===== config.mk =====
export PLATFORM = ihp-sg13g2
export DESIGN_NAME = rx_cgs_ctrl_flat
export DESIGN_NICKNAME = d
export VERILOG_FILES = /design/src/rtl/rx_cgs_if.sv /design/src/rtl/rx_cgs_ctrl.sv /design/src/flat_wrapper.sv
export SDC_FILE = /design/constraint.sdc
export NUM_CORES = 1
export LEC_CHECK = 0
export ABC_AREA = 1
export BUFFER_PORTS_ARGS = -buffer_cell sg13g2_buf_2
export CORE_UTILIZATION = 30
export CTS_BUF_LIST = sg13g2_buf_8 sg13g2_buf_16
export DETAILED_ROUTE_END_ITERATION = 10
export HOLD_SLACK_MARGIN = 0.08
export SYNTH_ARGS = -nofsm -noshare
export SYNTH_HDL_FRONTEND = slang
export SYNTH_SLANG_ARGS = --single-unit

===== constraint.sdc =====
create_clock -name clk -period 1.61 [get_ports clk]
set_clock_uncertainty 0.1 [all_clocks]
set_input_delay 0.322 -clock clk [delete_from_list [all_inputs] [get_ports clk]]
set_output_delay 0.322 -clock clk [all_outputs]
set_load 0.02 [all_outputs]

===== src/rtl/rx_cgs_if.sv =====
// Lane decoder / CGS controller bundle: decoded character stream in,
// SYNC~ request and phase status out.
interface rx_cgs_if;
    logic       dec_valid;
    logic [7:0] dec_data;
    logic       dec_is_k;
    logic       dec_disp_err;
    logic       dec_nit_err;
    logic       lmfc_tick;
    logic       sync_n;
    logic [1:0] cgs_state;
    logic       ilas_start;
    logic       data_phase;
    logic       resync_pulse;

    modport master (
        output dec_valid, dec_data, dec_is_k,
        output dec_disp_err, dec_nit_err, lmfc_tick,
        input  sync_n, cgs_state, ilas_start,
        input  data_phase, resync_pulse
    );

    modport slave (
        input  dec_valid, dec_data, dec_is_k,
        input  dec_disp_err, dec_nit_err, lmfc_tick,
        output sync_n, cgs_state, ilas_start,
        output data_phase, resync_pulse
    );
endinterface


===== src/rtl/rx_cgs_ctrl.sv =====
// JESD204B per-lane CGS / ILAS / data phase sequencer.
// Optional RX_CGS_LMFC_ALIGN_EN: leave CS_INIT only on an lmfc_tick cycle.
module rx_cgs_ctrl #(
    parameter int K_CNT_REQ    = 4,
    parameter int ERR_THRESH   = 3,
    parameter int GOOD_CLR     = 4,
    parameter int SYNC_MIN_LOW = 4
) (
    input  logic     clk,
    input  logic     rst,
    rx_cgs_if.slave  bus
);
    localparam int CW = 8;

    typedef enum logic [1:0] {
        CS_INIT  = 2'd0,
        CS_CHECK = 2'd1,
        CS_DATA  = 2'd2
    } cgs_e;

    cgs_e          state_q, state_d;
    logic [CW-1:0] k_q, k_d;
    logic [CW-1:0] low_q, low_d;
    logic [CW-1:0] err_q, err_d;
    logic [CW-1:0] good_q, good_d;
    logic          sync_n_q, ilas_q, data_q, resync_q;
    logic          ilas_d, resync_d;

    logic inv_ch, good_ch, k28_5, k28_0, lmfc_ok;

    assign inv_ch  = bus.dec_valid
                   & (bus.dec_disp_err | bus.dec_nit_err);
    assign good_ch = bus.dec_valid
                   & ~bus.dec_disp_err & ~bus.dec_nit_err;
    assign k28_5   = good_ch & bus.dec_is_k
                   & (bus.dec_data == 8'hBC);
    assign k28_0   = good_ch & bus.dec_is_k
                   & (bus.dec_data == 8'h1C);

`ifdef RX_CGS_LMFC_ALIGN_EN
    assign lmfc_ok = bus.lmfc_tick;
`else
    assign lmfc_ok = 1'b1;
`endif

    always_comb begin
        state_d  = state_q;
        k_d      = k_q;
        low_d    = low_q;
        err_d    = err_q;
        good_d   = good_q;
        ilas_d   = 1'b0;
        resync_d = 1'b0;
        unique case (state_q)
            CS_INIT: begin
                // SYNC~ low time counts raw clocks, not characters
                if (low_q < CW'(SYNC_MIN_LOW))
                    low_d = low_q + 1'b1;
                if (bus.dec_valid) begin
                    if (!k28_5)
                        k_d = '0;
                    else if (k_q < CW'(K_CNT_REQ))
                        k_d = k_q + 1'b1;
                end
                if (k_d >= CW'(K_CNT_REQ) &&
                    low_d >= CW'(SYNC_MIN_LOW) && lmfc_ok) begin
                    state_d = CS_CHECK;
                    k_d     = '0;
                    low_d   = '0;
                    err_d   = '0;
                    good_d  = '0;
                end
            end
            CS_CHECK, CS_DATA: begin
                if (inv_ch) begin
                    err_d  = err_q + 1'b1;
                    good_d = '0;
                    if (err_d >= CW'(ERR_THRESH)) begin
                        state_d  = CS_INIT;
                        resync_d = 1'b1;
                        k_d      = '0;
                        low_d    = '0;
                        err_d    = '0;
                        good_d   = '0;
                    end
                end else if (good_ch) begin
                    good_d = good_q + 1'b1;
                    if (good_d >= CW'(GOOD_CLR)) begin
                        err_d  = '0;
                        good_d = '0;
                    end
                    if (state_q == CS_CHECK && !k28_5) begin
                        state_d = CS_DATA;
                        ilas_d  = k28_0;
                    end
                end
            end
            default: begin
                state_d = CS_INIT;
                k_d     = '0;
                low_d   = '0;
                err_d   = '0;
                good_d  = '0;
            end
        endcase
    end

    always_ff @(posedge clk or posedge rst) begin
        if (rst) begin
            state_q  <= CS_INIT;
            k_q      <= '0;
            low_q    <= '0;
            err_q    <= '0;
            good_q   <= '0;
            sync_n_q <= 1'b0;
            ilas_q   <= 1'b0;
            data_q   <= 1'b0;
            resync_q <= 1'b0;
        end else begin
            state_q  <= state_d;
            k_q      <= k_d;
            low_q    <= low_d;
            err_q    <= err_d;
            good_q   <= good_d;
            sync_n_q <= (state_d != CS_INIT);
            ilas_q   <= ilas_d;
            data_q   <= (state_d == CS_DATA);
            resync_q <= resync_d;
        end
    end

    assign bus.sync_n       = sync_n_q;
    assign bus.cgs_state    = state_q;
    assign bus.ilas_start   = ilas_q;
    assign bus.data_phase   = data_q;
    assign bus.resync_pulse = resync_q;
endmodule

===== src/flat_wrapper.sv =====
// flat-port wrapper written by rule: the top's interface ports become plain ports
module rx_cgs_ctrl_flat 
#(
    parameter int K_CNT_REQ    = 4,
    parameter int ERR_THRESH   = 3,
    parameter int GOOD_CLR     = 4,
    parameter int SYNC_MIN_LOW = 4
)
  (clk, rst, bus_dec_valid, bus_dec_data, bus_dec_is_k, bus_dec_disp_err, bus_dec_nit_err, bus_lmfc_tick, bus_sync_n, bus_cgs_state, bus_ilas_start, bus_data_phase, bus_resync_pulse);
  rx_cgs_if bus_i ();
  input  logic clk;
  input  logic rst;
  input wire logic [$bits(bus_i.dec_valid)-1:0] bus_dec_valid;
  input wire logic [$bits(bus_i.dec_data)-1:0] bus_dec_data;
  input wire logic [$bits(bus_i.dec_is_k)-1:0] bus_dec_is_k;
  input wire logic [$bits(bus_i.dec_disp_err)-1:0] bus_dec_disp_err;
  input wire logic [$bits(bus_i.dec_nit_err)-1:0] bus_dec_nit_err;
  input wire logic [$bits(bus_i.lmfc_tick)-1:0] bus_lmfc_tick;
  output wire logic [$bits(bus_i.sync_n)-1:0] bus_sync_n;
  output wire logic [$bits(bus_i.cgs_state)-1:0] bus_cgs_state;
  output wire logic [$bits(bus_i.ilas_start)-1:0] bus_ilas_start;
  output wire logic [$bits(bus_i.data_phase)-1:0] bus_data_phase;
  output wire logic [$bits(bus_i.resync_pulse)-1:0] bus_resync_pulse;
  assign bus_i.dec_valid = bus_dec_valid;
  assign bus_i.dec_data = bus_dec_data;
  assign bus_i.dec_is_k = bus_dec_is_k;
  assign bus_i.dec_disp_err = bus_dec_disp_err;
  assign bus_i.dec_nit_err = bus_dec_nit_err;
  assign bus_i.lmfc_tick = bus_lmfc_tick;
  assign bus_sync_n = bus_i.sync_n;
  assign bus_cgs_state = bus_i.cgs_state;
  assign bus_ilas_start = bus_i.ilas_start;
  assign bus_data_phase = bus_i.data_phase;
  assign bus_resync_pulse = bus_i.resync_pulse;
  rx_cgs_ctrl #(.K_CNT_REQ(K_CNT_REQ), .ERR_THRESH(ERR_THRESH), .GOOD_CLR(GOOD_CLR), .SYNC_MIN_LOW(SYNC_MIN_LOW)) u_core (.clk(clk), .rst(rst), .bus(bus_i));
endmodule

===== ihp-sg13g2_excerpts/config.mk =====
# From ihp-sg13g2/config.mk (excerpt)
# A value set with ?= is a default, which the design's own settings replace.
export DONT_USE_CELLS += \
sg13g2_lgcp_1 \
sg13g2_sighold \
sg13g2_slgcp_1 \
sg13g2_dfrbp_2
export MIN_ROUTING_LAYER    ?= Metal2
export MAX_ROUTING_LAYER    ?= Metal5

===== ihp-sg13g2_excerpts/tech.lef =====
# From ihp-sg13g2/lef/sg13g2_tech.lef (excerpt)
LAYER Metal2
  TYPE ROUTING ;
  DIRECTION VERTICAL ;
  PITCH 0.48 ;
  WIDTH 0.20 ;
END Metal2
LAYER Metal3
  TYPE ROUTING ;
  DIRECTION HORIZONTAL ;
  PITCH 0.42 ;
  WIDTH 0.20 ;
END Metal3
LAYER Metal4
  TYPE ROUTING ;
  DIRECTION VERTICAL ;
  PITCH 0.48 ;
  WIDTH 0.20 ;
END Metal4
LAYER Metal5
  TYPE ROUTING ;
  DIRECTION HORIZONTAL ;
  PITCH 0.42 ;
  WIDTH 0.20 ;
END Metal5
# From ihp-sg13g2/lef/sg13g2_stdcell.lef (excerpt)
SITE CoreSite
  CLASS CORE ;
  SIZE 0.48 BY 3.78 ;
END CoreSite

===== ihp-sg13g2_excerpts/setRC.tcl =====
# From ihp-sg13g2/setRC.tcl (excerpt)
# Resistance in kohm and capacitance in pF, per um of wire. Final timing uses extracted values instead.
set_layer_rc -layer Metal2 -resistance 2.53519E-03 -capacitance 1.69121E-04
set_layer_rc -layer Metal3 -resistance 1.54329E-03 -capacitance 1.82832E-04
set_layer_rc -layer Metal4 -resistance 6.31424E-04 -capacitance 1.66454E-04
set_layer_rc -layer Metal5 -resistance 6.84051E-04 -capacitance 8.57431E-05
set_wire_rc -signal -resistance 2.07259E-03 -capacitance 1.73072E-04
set_wire_rc -clock -resistance 2.48603E-03 -capacitance 1.44812E-04

===== ihp-sg13g2_excerpts/cells.lib =====
/* Excerpt of the cell library that the flow read, with its values unchanged. It holds, for a
   selection of cell families, the type with the most instances after synthesis of run 1. It also
   covers part of the worst setup path after synthesis of run 1. Some of that path's arcs have their
   delay table, with only the index points near the path's slews and loads. Other cells, attributes
   and tables are omitted. */
/* ihp-sg13g2/lib/sg13g2_stdcell_typ_1p20V_25C.lib */
library (sg13g2_stdcell_typ_1p20V_25C) {
  delay_model : table_lookup;
  capacitive_load_unit (1,pf);
  leakage_power_unit : "1pW";
  time_unit : "1ns";
  voltage_unit : "1V";
  nom_temperature : 25;
  nom_voltage : 1.2;
  operating_conditions (sg13g2_stdcell_typ_1p20V_25C) {
    process : 1;
    temperature : 25;
    voltage : 1.2;
  }
  lu_table_template (TIMING_DELAY_7x7ds1) {
    variable_1 : input_net_transition;
    variable_2 : total_output_net_capacitance;
  }
  cell (sg13g2_a21oi_2) {
    area : 14.5152;
    pin (Y) {
      direction : "output";
      function : "!((A1*A2)+B1)";
      timing () {
        related_pin : "A1";
        timing_sense : negative_unate;
        timing_type : combinational;
        cell_rise (TIMING_DELAY_7x7ds1) {
          index_1 ("0.0966, 0.174");
          index_2 ("0.001, 0.0468, 0.078");
          values ( \
            "0.0672979, 0.210893, 0.301835", \
            "0.0802396, 0.238021, 0.330107" \
          );
        }
      }
    }
    pin (A1) {
      direction : "input";
      capacitance : 0.00581304;
    }
    pin (A2) {
      direction : "input";
      capacitance : 0.00608028;
    }
    pin (B1) {
      direction : "input";
      capacitance : 0.00564011;
    }
  }
  cell (sg13g2_dfrbpq_1) {
    area : 48.9888;
    cell_leakage_power : 510.516;
    pin (Q) {
      direction : "output";
      function : "IQ";
    }
    pin (CLK) {
      direction : "input";
      capacitance : 0.00276968;
    }
    pin (D) {
      direction : "input";
      capacitance : 0.00141962;
    }
    pin (RESET_B) {
      direction : "input";
      capacitance : 0.00508666;
    }
    ff (IQ,IQN) {
      clear : "RESET_B'";
      clocked_on : "CLK";
      next_state : "D";
    }
  }
  cell (sg13g2_nand2_1) {
    area : 7.2576;
    cell_leakage_power : 81.2456;
    pin (Y) {
      direction : "output";
      function : "!(A*B)";
      timing () {
        related_pin : "B";
        timing_sense : negative_unate;
        timing_type : combinational;
        cell_fall (TIMING_DELAY_7x7ds1) {
          index_1 ("0.0186, 0.0966");
          index_2 ("0.001, 0.0234");
          values ( \
            "0.0350609, 0.128175", \
            "0.0596944, 0.16506" \
          );
        }
      }
    }
    pin (A) {
      direction : "input";
      capacitance : 0.00288593;
    }
    pin (B) {
      direction : "input";
      capacitance : 0.00297812;
    }
  }
  cell (sg13g2_nand2_2) {
    area : 10.8864;
    pin (Y) {
      direction : "output";
      function : "!(A*B)";
      timing () {
        related_pin : "A";
        timing_sense : negative_unate;
        timing_type : combinational;
        cell_rise (TIMING_DELAY_7x7ds1) {
          index_1 ("0.0186, 0.0966");
          index_2 ("0.001, 0.0468");
          values ( \
            "0.0204448, 0.0866931", \
            "0.0389719, 0.129352" \
          );
        }
        cell_fall (TIMING_DELAY_7x7ds1) {
          index_1 ("0.0186, 0.0966");
          index_2 ("0.001, 0.0468, 0.078");
          values ( \
            "0.027759, 0.128487, 0.194985", \
            "0.0486642, 0.169885, 0.237191" \
          );
        }
      }
    }
    pin (A) {
      direction : "input";
      capacitance : 0.00559162;
    }
    pin (B) {
      direction : "input";
      capacitance : 0.00571313;
    }
  }
  cell (sg13g2_nor2_1) {
    area : 7.2576;
    cell_leakage_power : 82.9235;
    pin (Y) {
      direction : "output";
      function : "!(A+B)";
    }
    pin (A) {
      direction : "input";
      capacitance : 0.00304068;
    }
    pin (B) {
      direction : "input";
      capacitance : 0.00291906;
    }
  }
  cell (sg13g2_nor2b_1) {
    area : 9.072;
    pin (Y) {
      direction : "output";
      function : "!(A+!B_N)";
      timing () {
        related_pin : "B_N";
        timing_sense : positive_unate;
        timing_type : combinational;
        cell_rise (TIMING_DELAY_7x7ds1) {
          index_1 ("0.0186, 0.0966");
          index_2 ("0.001, 0.0234");
          values ( \
            "0.0718906, 0.203199", \
            "0.105429, 0.236985" \
          );
        }
      }
    }
    pin (A) {
      direction : "input";
      capacitance : 0.00292348;
    }
    pin (B_N) {
      direction : "input";
      capacitance : 0.00226593;
    }
  }
}

# The excerpt's cells in the synthesized netlist of run 1
[synth_cells_by_type]
columns = ["lib_cell", "count", "total_area_um2"]
rows = [
  ["dfrbpq_1", 25, 1224.7],
  ["nor2_1", 20, 145.2],
  ["nand2_1", 18, 130.6],
  ["nor2b_1", 13, 117.9],
  ["nand2_2", 6, 65.3],
  ["a21oi_2", 1, 14.5],
  ["types not in the excerpt (19)", 57, 520.7],
  ["all cells", 140, 2219.0],
]

# Slew, load and delay along the worst setup path after synthesis of run 1
# Ideal clock, no wire load.
[synth_path_start]
path_type = "input port to flip-flop"
input_arrival_ns = 0.3220
[synth_path_arcs]
columns = ["lib_cell", "pins", "edges", "input_transition_ns", "load_pF", "cell_delay_ns", "out_arrival_ns"]
rows = [
  ["nor2_1", "A->Y", "fall->rise", 0.0000, 0.0054, 0.0616, 0.3836],
  ["nor2b_1", "B_N->Y", "rise->rise", 0.0606, 0.0058, 0.1182, 0.5019],
  ["nand3_1", "A->Y", "rise->fall", 0.0713, 0.0148, 0.1500, 0.6519],
  ["a21oi_2", "A1->Y", "fall->rise", 0.1515, 0.0062, 0.0940, 0.7459],
  ["nand2_1", "B->Y", "rise->fall", 0.0575, 0.0055, 0.0673, 0.8132],
  ["nand2_2", "A->Y", "fall->rise", 0.0470, 0.0143, 0.0490, 0.8621],
  ["nand2_2", "A->Y", "rise->fall", 0.0499, 0.0191, 0.0791, 0.9412],
  ["nand2_2", "A->Y", "fall->rise", 0.0720, 0.0180, 0.0638, 1.0050],
  ["nor2_1", "B->Y", "rise->fall", 0.0596, 0.0014, 0.0344, 1.0394],
]
[synth_path_end]
arrival_time_ns = 1.0394
required_ns = 1.3910
slack_ns = 0.3516

==> results of run 1 <==
metal layers:
metal	vias to the layer above	track usage (%)	wire length, um
Metal3	0	5.46	1430
Metal4	0	0	0
Metal2	414	9.52	2080
Metal5	-	0	0
Metal1	531	-	-
flip-flops by register name, indices dropped and copies added (netlist names):
name	count
u_core.low_q	8
u_core.good_q	2
u_core.k_q	8
u_core.bus.resync_pulse	1
u_core.err_q	2
u_core.bus.cgs_state	1
u_core.bus.sync_n	1
u_core.bus.data_phase	1
u_core.bus.ilas_start	1
cell families after synthesis:
| family | Yosys count | synth area share (%) |
|---|---|---|
| buf+inv | 19 | 5.31 |
| simple gates | 82 | 32.6 |
| flops | 25 | 55.2 |
| xor+xnor | 2 | 1.31 |
| compound gates | 12 | 5.56 |
worst reg2reg max path: stages, from the launching register on:
cell      delay, ns
dfrbpq_1       0.18
nor2_1         0.07
nand3_1        0.18
nor3_2         0.13
nand2_2        0.07
nand2_1        0.06
nand2_1        0.06
nand2_2        0.06
nand2_2        0.09
inv_4          0.06
buf_1          0.09
nor3_1         0.04
cells in the final DEF (no fill, tap or decap), types with 2 or more instances in the layout:
cell type / instances
dfrbpq_1: 25
nor2_1: 20
buf_2: 19
inv_1: 18
nand2_1: 18
nor2b_1: 13
nand3_1: 7
buf_1: 7
nand2_2: 6
o21ai_1: 5
buf_8: 5
nand2b_1: 4
nand4_1: 4
a21oi_1: 4
nor3_2: 3
nor3_1: 3
inv_4: 2
per-stage QoR:
step / cells / hold slack [ns] / total power, W / instance area (um2)
2_1_floorplan: 140 / 0.154 / 0.000864 / 2220
3_3_place_gp: 165 / 0.165 / 0.000883 / 2430
3_5_place_dp: 165 / 0.167 / 0.000883 / 2430
4_1_cts: 173 / 0.178 / 0.00128 / 2570
5_1_grt: 173 / 0.184 / 0.00131 / 2570
6_report: 173 / 0.175 / 0.00127 / 2570
layout make-up:
class | instances | area, um2 | share of cell area [%]
flip-flops and latches | 25 | 1220 | 47.7
multi-input cells | 96 | 876 | 34.1
repair buffers | 26 | 223 | 8.69
clock buffers | 5 | 118 | 4.59
inverters | 18 | 111 | 4.31
clock inverters | 3 | 16.3 | 0.636
power groups by stage:
stage               clock (W)  combinational, W  sequential [W]
global placement            0         0.0000367        0.000846
floorplan                   0         0.0000186        0.000846
finish               0.000393         0.0000371        0.000838
CTS                  0.000406         0.0000376        0.000838
global route         0.000429         0.0000411        0.000837
detailed placement          0         0.0000375        0.000846
final timing paths:
| path | startpoint | endpoint | slack (ns) | depth (start not counted) |
|---|---|---|---|---|
| hold / removal | u_core.k_q[7] | u_core.k_q[7] | 0.18 | 1 |
| hold reg to reg | u_core.k_q[7] | u_core.k_q[7] | 0.18 | 1 |
| max in group asynchronous | rst | u_core.k_q[7] | 0.69 | 3 |
| min in group asynchronous | rst | u_core.low_q[2] | 0.43 | 2 |
| setup / recovery | bus_dec_valid | u_core.k_q[1] | 0.26 | 13 |
| setup reg to reg | u_core.k_q[6] | u_core.k_q[1] | 0.31 | 11 |
==> metrics.txt, run 1 <==
share of cells above drive strength 1=21.4%; Pleak=roughly 290 nW; clk buf depth=2; Num CTS Buffers=5; Tapcells=0; top cells by count, synth=dfrbpq_1, nor2_1, nand2_1, inv_1, nor2b_1; Syn Nets=155; CTS H-tree lvls=2; Final #Nets=187; Routed Antenna Nets=0; Yosys top cell area share=between 50% and 60%; Top FF cell, synth=dfrbpq_1; Die ar.=14600 um2; Fillers=approximately 470; max-fanout violation count=0; Max stage delay cell, worst path=nor3_2; relative slew slack=~90%; DR WL/cell=between 20 and 25 um; worst skew pair latency=approximately 0.14 ns; Most Frequent Cell on Critical Path=nand2_2; Cell variety after synth=25; cells after synthesis=140; Hold Buf Count CTS=0; CTS tree=done; vias per cell=~5.5; NetSw=roughly 0.00018 W; Detailed Place HPWL=2.72 mm; WP buf/inv=5; Layout area overhead=15.8%; Synth Cell Area=2220 um2; first-pass GRT wire length=about 5.7 mm; worst hold path class=register to register; MaxCap Viol Count=0; Num Clock Sinks=25; fin crit period=1.35 ns; cells along the critical path=buf_2, inv_4, nor3_2, inv_2, nor3_2, nand2_2, nand2_1, nand2_1, nand2_2, nand2_2, inv_4, buf_1, nor3_1; sw frac=14.1%; endpoints failing setup=0; #FFs+latches synth=25; PortBufs=19; Iteration-0 DRC Markers=75; I/O Pins=21; period utilization=83.9%; final hold vios=0; largest net degree at the start of global routing=9; Pint=about 0.0011 W; sequential share of power=about two thirds; gr ovfl total=0; Max IR drop VDD=4.97 mV; Tot GR Track Use=3.63%; synth top area cells=dfrbpq_1, nor2_1, nand2_1; Routed WL=between 3 and 4 mm; Chip Width=121 um; Worst Path Max Fanout=7; clk root buf=buf_8; Worst EP arrival=1.28 ns; P per Cell Area=494 nW/um2; crit path setup slack, layout=0.258 ns; Final Max Tran Viols=0; count leader, synth=dfrbpq_1; max frequency=740 MHz; pre-CTS WS=between 0.09 and 0.1 ns; worst stage delay on the critical path=0.13 ns; chip height=121 um; RSZ-0062 raised after global routing=false; area leader, netlist=dfrbpq_1; Yosys warning count=1; Critical Path RT=~1.5 ns; vias in the first global route=980; cts repair resizes=0; Seq/Total Area, Yosys=55.2%; Avg Cell Area, Syn=approximately 16 um2; cell row count=22; core footprint=7110 um2; CP delay by family, top=simple AND/OR/NAND/NOR gates; DRC Markers=0; post-CTS setup buffers=0; Clock transition at path regs=around 0.03 ns; Clock Power Share=31.0%; outcome=complete, no violations; Comb power frac=slightly below 3%; setup TNS=0 ns; Slew @ Worst Pin=0.223 ns; Starting Density=31.2%; Core Util, Final=36.2%; DR vias=945; initial antenna violation count=0; drt pass-1 iters=4; crit path kind=input port to register; Setup crit end kind=register; startpoint types=input port; routability congestion estimate=0.447; antenna cells=0
No activity file was read; power rests on OpenSTA's default activity.
==> run 2, diff against run 1 <==
clock period = 1.4 ns   (was 1.61 ns; I/O delays follow)
==> metrics.txt, run 2 (same netlist as run 1, synthesis figures left out) <==
outcome=complete, no violations (unchanged); Register-to-Register Path Depth=11 (unchanged); DR vias=972 (was 945); max frequency=807 MHz; Comb power frac=3.1% (was 2.9%); Slew @ Worst Pin=0.227 ns (was 0.223 ns); Setup crit end kind=register (unchanged); P per Cell Area=548 nW/um2 (was 494 nW/um2); gr ovfl total=0 (unchanged); FF/Latch Area=1220 um2 (unchanged); vias per cell=5.31 (was 5.46); Worst Path Max Fanout=4 (was 7); max-fanout violation count=0 (unchanged); startpoint types=input port (unchanged); setup TNS=0 ns (unchanged); Most Frequent Cell on Critical Path=nand2_2 (unchanged); clk buf depth=2 (unchanged); CTS tree=done (unchanged); Core Util, Final=37.5% (was 36.2%); Worst EP arrival=1.17 ns (was 1.28 ns); sw frac=14.0% (was 14.1%); largest registers=u_core.k_q (8), u_core.low_q (8) (unchanged); Starting Density=31.2% (unchanged); chip height=121 um (unchanged); antenna cells=0 (unchanged); Clock Power Share=30.8% (was 31.0%); RR Endpoint=u_core.low_q[0] (was u_core.k_q[1]); total chip power=0.00146 W (was 0.00127 W); share of cells above drive strength 1=22.4% (was 21.4%); Iteration-0 DRC Markers=49 (was 75); Num Clock Sinks=25 (unchanged); most frequent cells in the layout=dfrbpq_1, buf_2, nor2_1 (was dfrbpq_1, nor2_1, buf_2); vias in the first global route=1043 (was 980); DR WL/cell=18.8 um (was 20.3 um); RSZ-0062 raised after global routing=false (unchanged); CP endpoint=u_core.low_q[6] (was u_core.k_q[1]); Max IR drop VDD=2.22 mV (was 4.97 mV); most common cell after layout, fill and taps aside=dfrbpq_1 (unchanged); Max stage delay cell, worst path=nor3_2 (unchanged); period utilization=88.5%; Critical Path RT=1.33 ns (was 1.54 ns); Final Cell Area=2660 um2 (was 2570 um2); WP buf/inv=5 (unchanged); cell row count=22 (unchanged); Multi-input gate area=876 um2 (unchanged); routability congestion estimate=0.447 (about the same); endpoints failing setup=0 (unchanged); core footprint=7110 um2 (unchanged); Cell Area, Placed=2530 um2 (was 2430 um2); worst skew pair latency=0.15 ns (was 0.14 ns); Chip Width=121 um (unchanged); Pleak=287 nW (was 292 nW); Fillers=466 (was 467); Layout area overhead=20.0% (was 15.8%); relative slew slack=91.0% (was 91.1%); drt pass-1 iters=4 (unchanged); Final Max Tran Viols=0 (unchanged); I/O Pins=21 (unchanged); sequential share of power=66.1% (about the same); DRC Markers=0 (unchanged); PortBufs=19 (unchanged); CP Launch Point=bus_dec_valid (unchanged); worst hold path class=register to register (unchanged); reg2reg setup slack=0.19 ns (was 0.31 ns); first-pass GRT wire length=6.01 mm (was 5.67 mm); pre-CTS WS=0.00353 ns (was 0.0985 ns); final hold vios=0 (unchanged); initial antenna violation count=0 (unchanged); Routed WL=3.44 mm (was 3.52 mm); NetSw=0.000205 W (was 0.000179 W); CTS H-tree lvls=2 (unchanged); Tapcells=0 (unchanged); fin crit period=roughly 1.2 ns; Die ar.=14600 um2 (unchanged); crit path kind=input port to register (unchanged); MaxCap Viol Count=0 (unchanged); Final #Nets=197 (was 187); Detailed Place HPWL=2.80 mm (was 2.72 mm); Worst path depth=13 (unchanged); crit path setup slack, layout=0.161 ns (was 0.258 ns); post-CTS setup buffers=0 (unchanged); cells along the critical path=buf_2, inv_4, nor3_2, inv_2, nor3_2, nand2_2, nand2_1, nand2_1, nand2_2, nand2_2, inv_4, buf_2, nor2b_1 (was buf_2, inv_4, nor3_2, inv_2, nor3_2, nand2_2, nand2_1, nand2_1, nand2_2, nand2_2, inv_4, buf_1, nor3_1); Tot GR Track Use=3.82% (was 3.63%); Num CTS Buffers=5 (unchanged); cts repair resizes=0 (unchanged); largest net degree at the start of global routing=9 (unchanged); Routed Antenna Nets=0 (unchanged); worst stage delay on the critical path=0.12 ns (was 0.13 ns); R2R Path Start=u_core.k_q[6] (unchanged); Pint=0.00125 W (was 0.00109 W); CP delay by family, top=simple AND/OR/NAND/NOR gates (unchanged); Clock transition at path regs=0.03 ns (about the same); clk root buf=buf_8 (unchanged); Hold Buf Count CTS=0 (unchanged)
run 2: cell count changes in the layout (fill, tap and decap cells not counted), sizes merged:
cell  before  now
buf       31   41
run 2: layout make-up:
class / count / share of cell area, %
timing repair buffer: 36 / 11.9
sequential: 25 / 46.0
inverter: 18 / 4.16
clock buffer: 5 / 4.43
clock inverter: 3 / 0.613
multi-input combinational: 96 / 32.9
run 2: worst min-delay path by stage:
| stage | slack (ns) | end | cells after the start | startpoint |
|---|---|---|---|---|
| detailed placement | 0.17 | u_core.k_q[6] | 1 | u_core.k_q[6] |
| CTS | 0.18 | u_core.k_q[6] | 1 | u_core.k_q[6] |
| floorplan | 0.15 | u_core.low_q[4] | 2 | u_core.low_q[4] |
| finish | 0.17 | u_core.k_q[6] | 1 | u_core.k_q[6] |
| global placement | 0.17 | u_core.k_q[5] | 1 | u_core.k_q[5] |
| global route | 0.18 | u_core.low_q[6] | 1 | u_core.low_q[6] |
run 2: per-layer routing:
metal   global-route usage [%]  routed length [um]  share of wire, %  up-vias
Metal1                       -                   -                 -      554
Metal5                       0                   0                 0        -
Metal2                    9.85                2000                58      412
Metal4                       0                  17              0.49        0
Metal3                    5.89                1420                41        6
run 2: worst register-to-register path: stages, from the launching register on:
cell and delay [ns]:
dfrbpq_1 0.17, nor2_1 0.07, nand3_1 0.12, buf_1 0.11, inv_1 0.04, nand2_1 0.07, nand2_1 0.05, nand2_2 0.08
nand2_2 0.07, inv_4 0.04, buf_8 0.07, nor3_1 0.07
run 2: through the flow:
stage | cells | hold slack, ns
2_1_floorplan | 140 | 0.154
3_3_place_gp | 175 | 0.166
3_5_place_dp | 175 | 0.169
4_1_cts | 183 | 0.177
5_1_grt | 183 | 0.184
6_report | 183 | 0.173
run 2: power by group through the flow:
| stage | combinational [W] | sequential, W | clock, W |
|---|---|---|---|
| 6_report | 0.0000447 | 0.000964 | 0.000450 |
| 2_1_floorplan | 0.0000214 | 0.000973 | 0 |
| 5_1_grt | 0.0000501 | 0.000963 | 0.000489 |
| 4_1_cts | 0.0000455 | 0.000964 | 0.000460 |
| 3_5_place_dp | 0.0000454 | 0.000973 | 0 |
| 3_3_place_gp | 0.0000453 | 0.000973 | 0 |
==> run 3, diff against run 2 <==
CELL_PAD_IN_SITES_DETAIL_PLACEMENT = 1   (was default)
CELL_PAD_IN_SITES_GLOBAL_PLACEMENT = 2   (was default)
PLACE_DENSITY_LB_ADDON = 0.1   (was default)
==> metrics.txt, run 3 (same netlist as run 1, synthesis figures left out) <==
cell row count=22 (unchanged); total chip power=0.00146 W (about the same); Routed WL=3.95 mm (was 3.44 mm); max frequency=795 MHz (was 807 MHz); Worst EP arrival=1.18 ns (was 1.17 ns); Hold Buf Count CTS=0 (unchanged); Iteration-0 DRC Markers=40 (was 49); core footprint=7110 um2 (unchanged); Pleak=267 nW (was 287 nW); Final Cell Area=2710 um2 (was 2660 um2); CP Launch Point=bus_dec_valid (unchanged); vias in the first global route=1146 (was 1043); fin crit period=1.26 ns (was 1.24 ns); R2R Path Start=u_core.k_q[3] (was u_core.k_q[6]); FF/Latch Area=1220 um2 (unchanged); Starting Density=31.2% (unchanged); P per Cell Area=539 nW/um2 (was 548 nW/um2); Most Frequent Cell on Critical Path=nand2_2 (unchanged); Critical Path RT=1.32 ns (was 1.33 ns); Cell Count, Final, Fillers Out=190 (was 183); first-pass GRT wire length=6.56 mm (was 6.01 mm); clk root buf=buf_8 (unchanged); Routed Antenna Nets=0 (unchanged); worst skew pair latency=0.14 ns (was 0.15 ns); drt pass-1 iters=4 (unchanged); share of cells above drive strength 1=20.5% (was 22.4%); most frequent cells in the layout=dfrbpq_1, buf_1, nor2_1, buf_2 (was dfrbpq_1, buf_2, nor2_1); Tapcells=0 (unchanged); DRC Markers=0 (unchanged); crit path kind=input port to register (unchanged); DR WL/cell=20.8 um (was 18.8 um); relative slew slack=90.9% (was 91.0%); final hold vios=0 (unchanged); start point of the worst hold path=u_core.low_q[6] (was u_core.k_q[6]); placed instance count=182 (was 175); crit path setup slack, layout=0.142 ns (was 0.161 ns); cts repair resizes=0 (unchanged); clk buf depth=2 (unchanged); worst hold path class=register to register (unchanged); post-CTS setup buffers=0 (unchanged); Detailed Place HPWL=3.20 mm (was 2.80 mm); initial antenna violation count=0 (unchanged); DR vias=1011 (was 972); startpoint types=input port (unchanged); chip height=121 um (unchanged); worst stage delay on the critical path=0.14 ns (was 0.12 ns); PortBufs=19 (unchanged); RSZ-0062 raised after global routing=false (unchanged); Chip Width=121 um (unchanged); Max stage delay cell, worst path=nor3_2 (unchanged); Worst Path Max Fanout=6 (was 4); gr ovfl total=0 (unchanged); routability congestion estimate=0.447 (about the same); max-fanout violation count=0 (unchanged); I/O Pins=21 (unchanged); Tot GR Track Use=4.12% (was 3.82%); Final #Nets=204 (was 197); Fillers=527 (was 466); outcome=complete, no violations (unchanged); Slew @ Worst Pin=0.229 ns (was 0.227 ns); Cell Area, Placed=2580 um2 (was 2530 um2); Max IR drop VDD=3.02 mV (was 2.22 mV); antenna cells=0 (unchanged); period utilization=89.8% (was 88.5%); largest registers=u_core.k_q (8), u_core.low_q (8) (unchanged); vias per cell=5.32 (was 5.31); Num Clock Sinks=25 (unchanged); cells along the critical path=buf_2, inv_4, nor3_2, inv_2, nor3_2, nand2_2, nand2_1, nand2_1, nand2_2, nand2_2, inv_4, buf_8, a21oi_1 (was buf_2, inv_4, nor3_2, inv_2, nor3_2, nand2_2, nand2_1, nand2_1, nand2_2, nand2_2, inv_4, buf_2, nor2b_1); Die ar.=14600 um2 (unchanged); setup TNS=0 ns (unchanged); CTS H-tree lvls=2 (unchanged); Final Max Tran Viols=0 (unchanged); endpoints failing setup=0 (unchanged); MaxCap Viol Count=0 (unchanged); pre-CTS WS=-0.0271 ns (was 0.00353 ns); most common cell after layout, fill and taps aside=dfrbpq_1 (unchanged); Multi-input gate area=876 um2 (unchanged); largest net degree at the start of global routing=9 (unchanged); Layout area overhead=22.2% (was 20.0%); CTS tree=done (unchanged); Num CTS Buffers=5 (unchanged); Setup crit end kind=register (unchanged); Clock transition at path regs=0.03 ns (about the same)
run 3: final timing paths:
path	end	slack, ns	cells after the start
max	u_core.low_q[2]	0.14	13
min	u_core.low_q[6]	0.17	1
max reg2reg	u_core.k_q[6]	0.19	10
min reg2reg	u_core.low_q[6]	0.17	1
max in group asynchronous	u_core.bus.sync_n	0.60	3
min in group asynchronous	u_core.low_q[6]	0.30	2
run 3: area by class of cell:
cell class / count / share of cell area, %
multi-input combinational: 96 / 32.3
inverter: 18 / 4.08
clock inverter: 3 / 0.602
sequential: 25 / 45.2
timing repair buffer: 43 / 13.5
clock buffer: 5 / 4.35
run 3: routing by layer:
metal | vias to the layer above | track usage (%) | wire, um
Metal2 | 438 | 10.5 | 2190
Metal5 | - | 0 | 0
Metal1 | 567 | - | -
Metal4 | 0 | 0 | 53
Metal3 | 6 | 6.44 | 1710
run 3: power breakdown:
part	total [W]	switching (W)	internal (W)
registers	0.000964	0.000000701	0.000963
clock network	0.000450	0.000180	0.000270
logic	0.0000467	0.0000253	0.0000214
total	0.00146	0.000206	0.00125
run 3: through the flow:
step                util (%)  hold WS [ns]
floorplan                  -         0.154
global placement        36.3         0.164
detailed placement      36.3         0.166
CTS                     38.2         0.177
global route            38.2         0.185
finish                  38.2         0.173
run 3: worst max-delay path, delay by kind of cell:
family,cells,cell delay [ns]
AND/OR/NAND/NOR,7,0.59
buffers and inverters,5,0.26
AO/OA/AOI/OAI,1,0.03
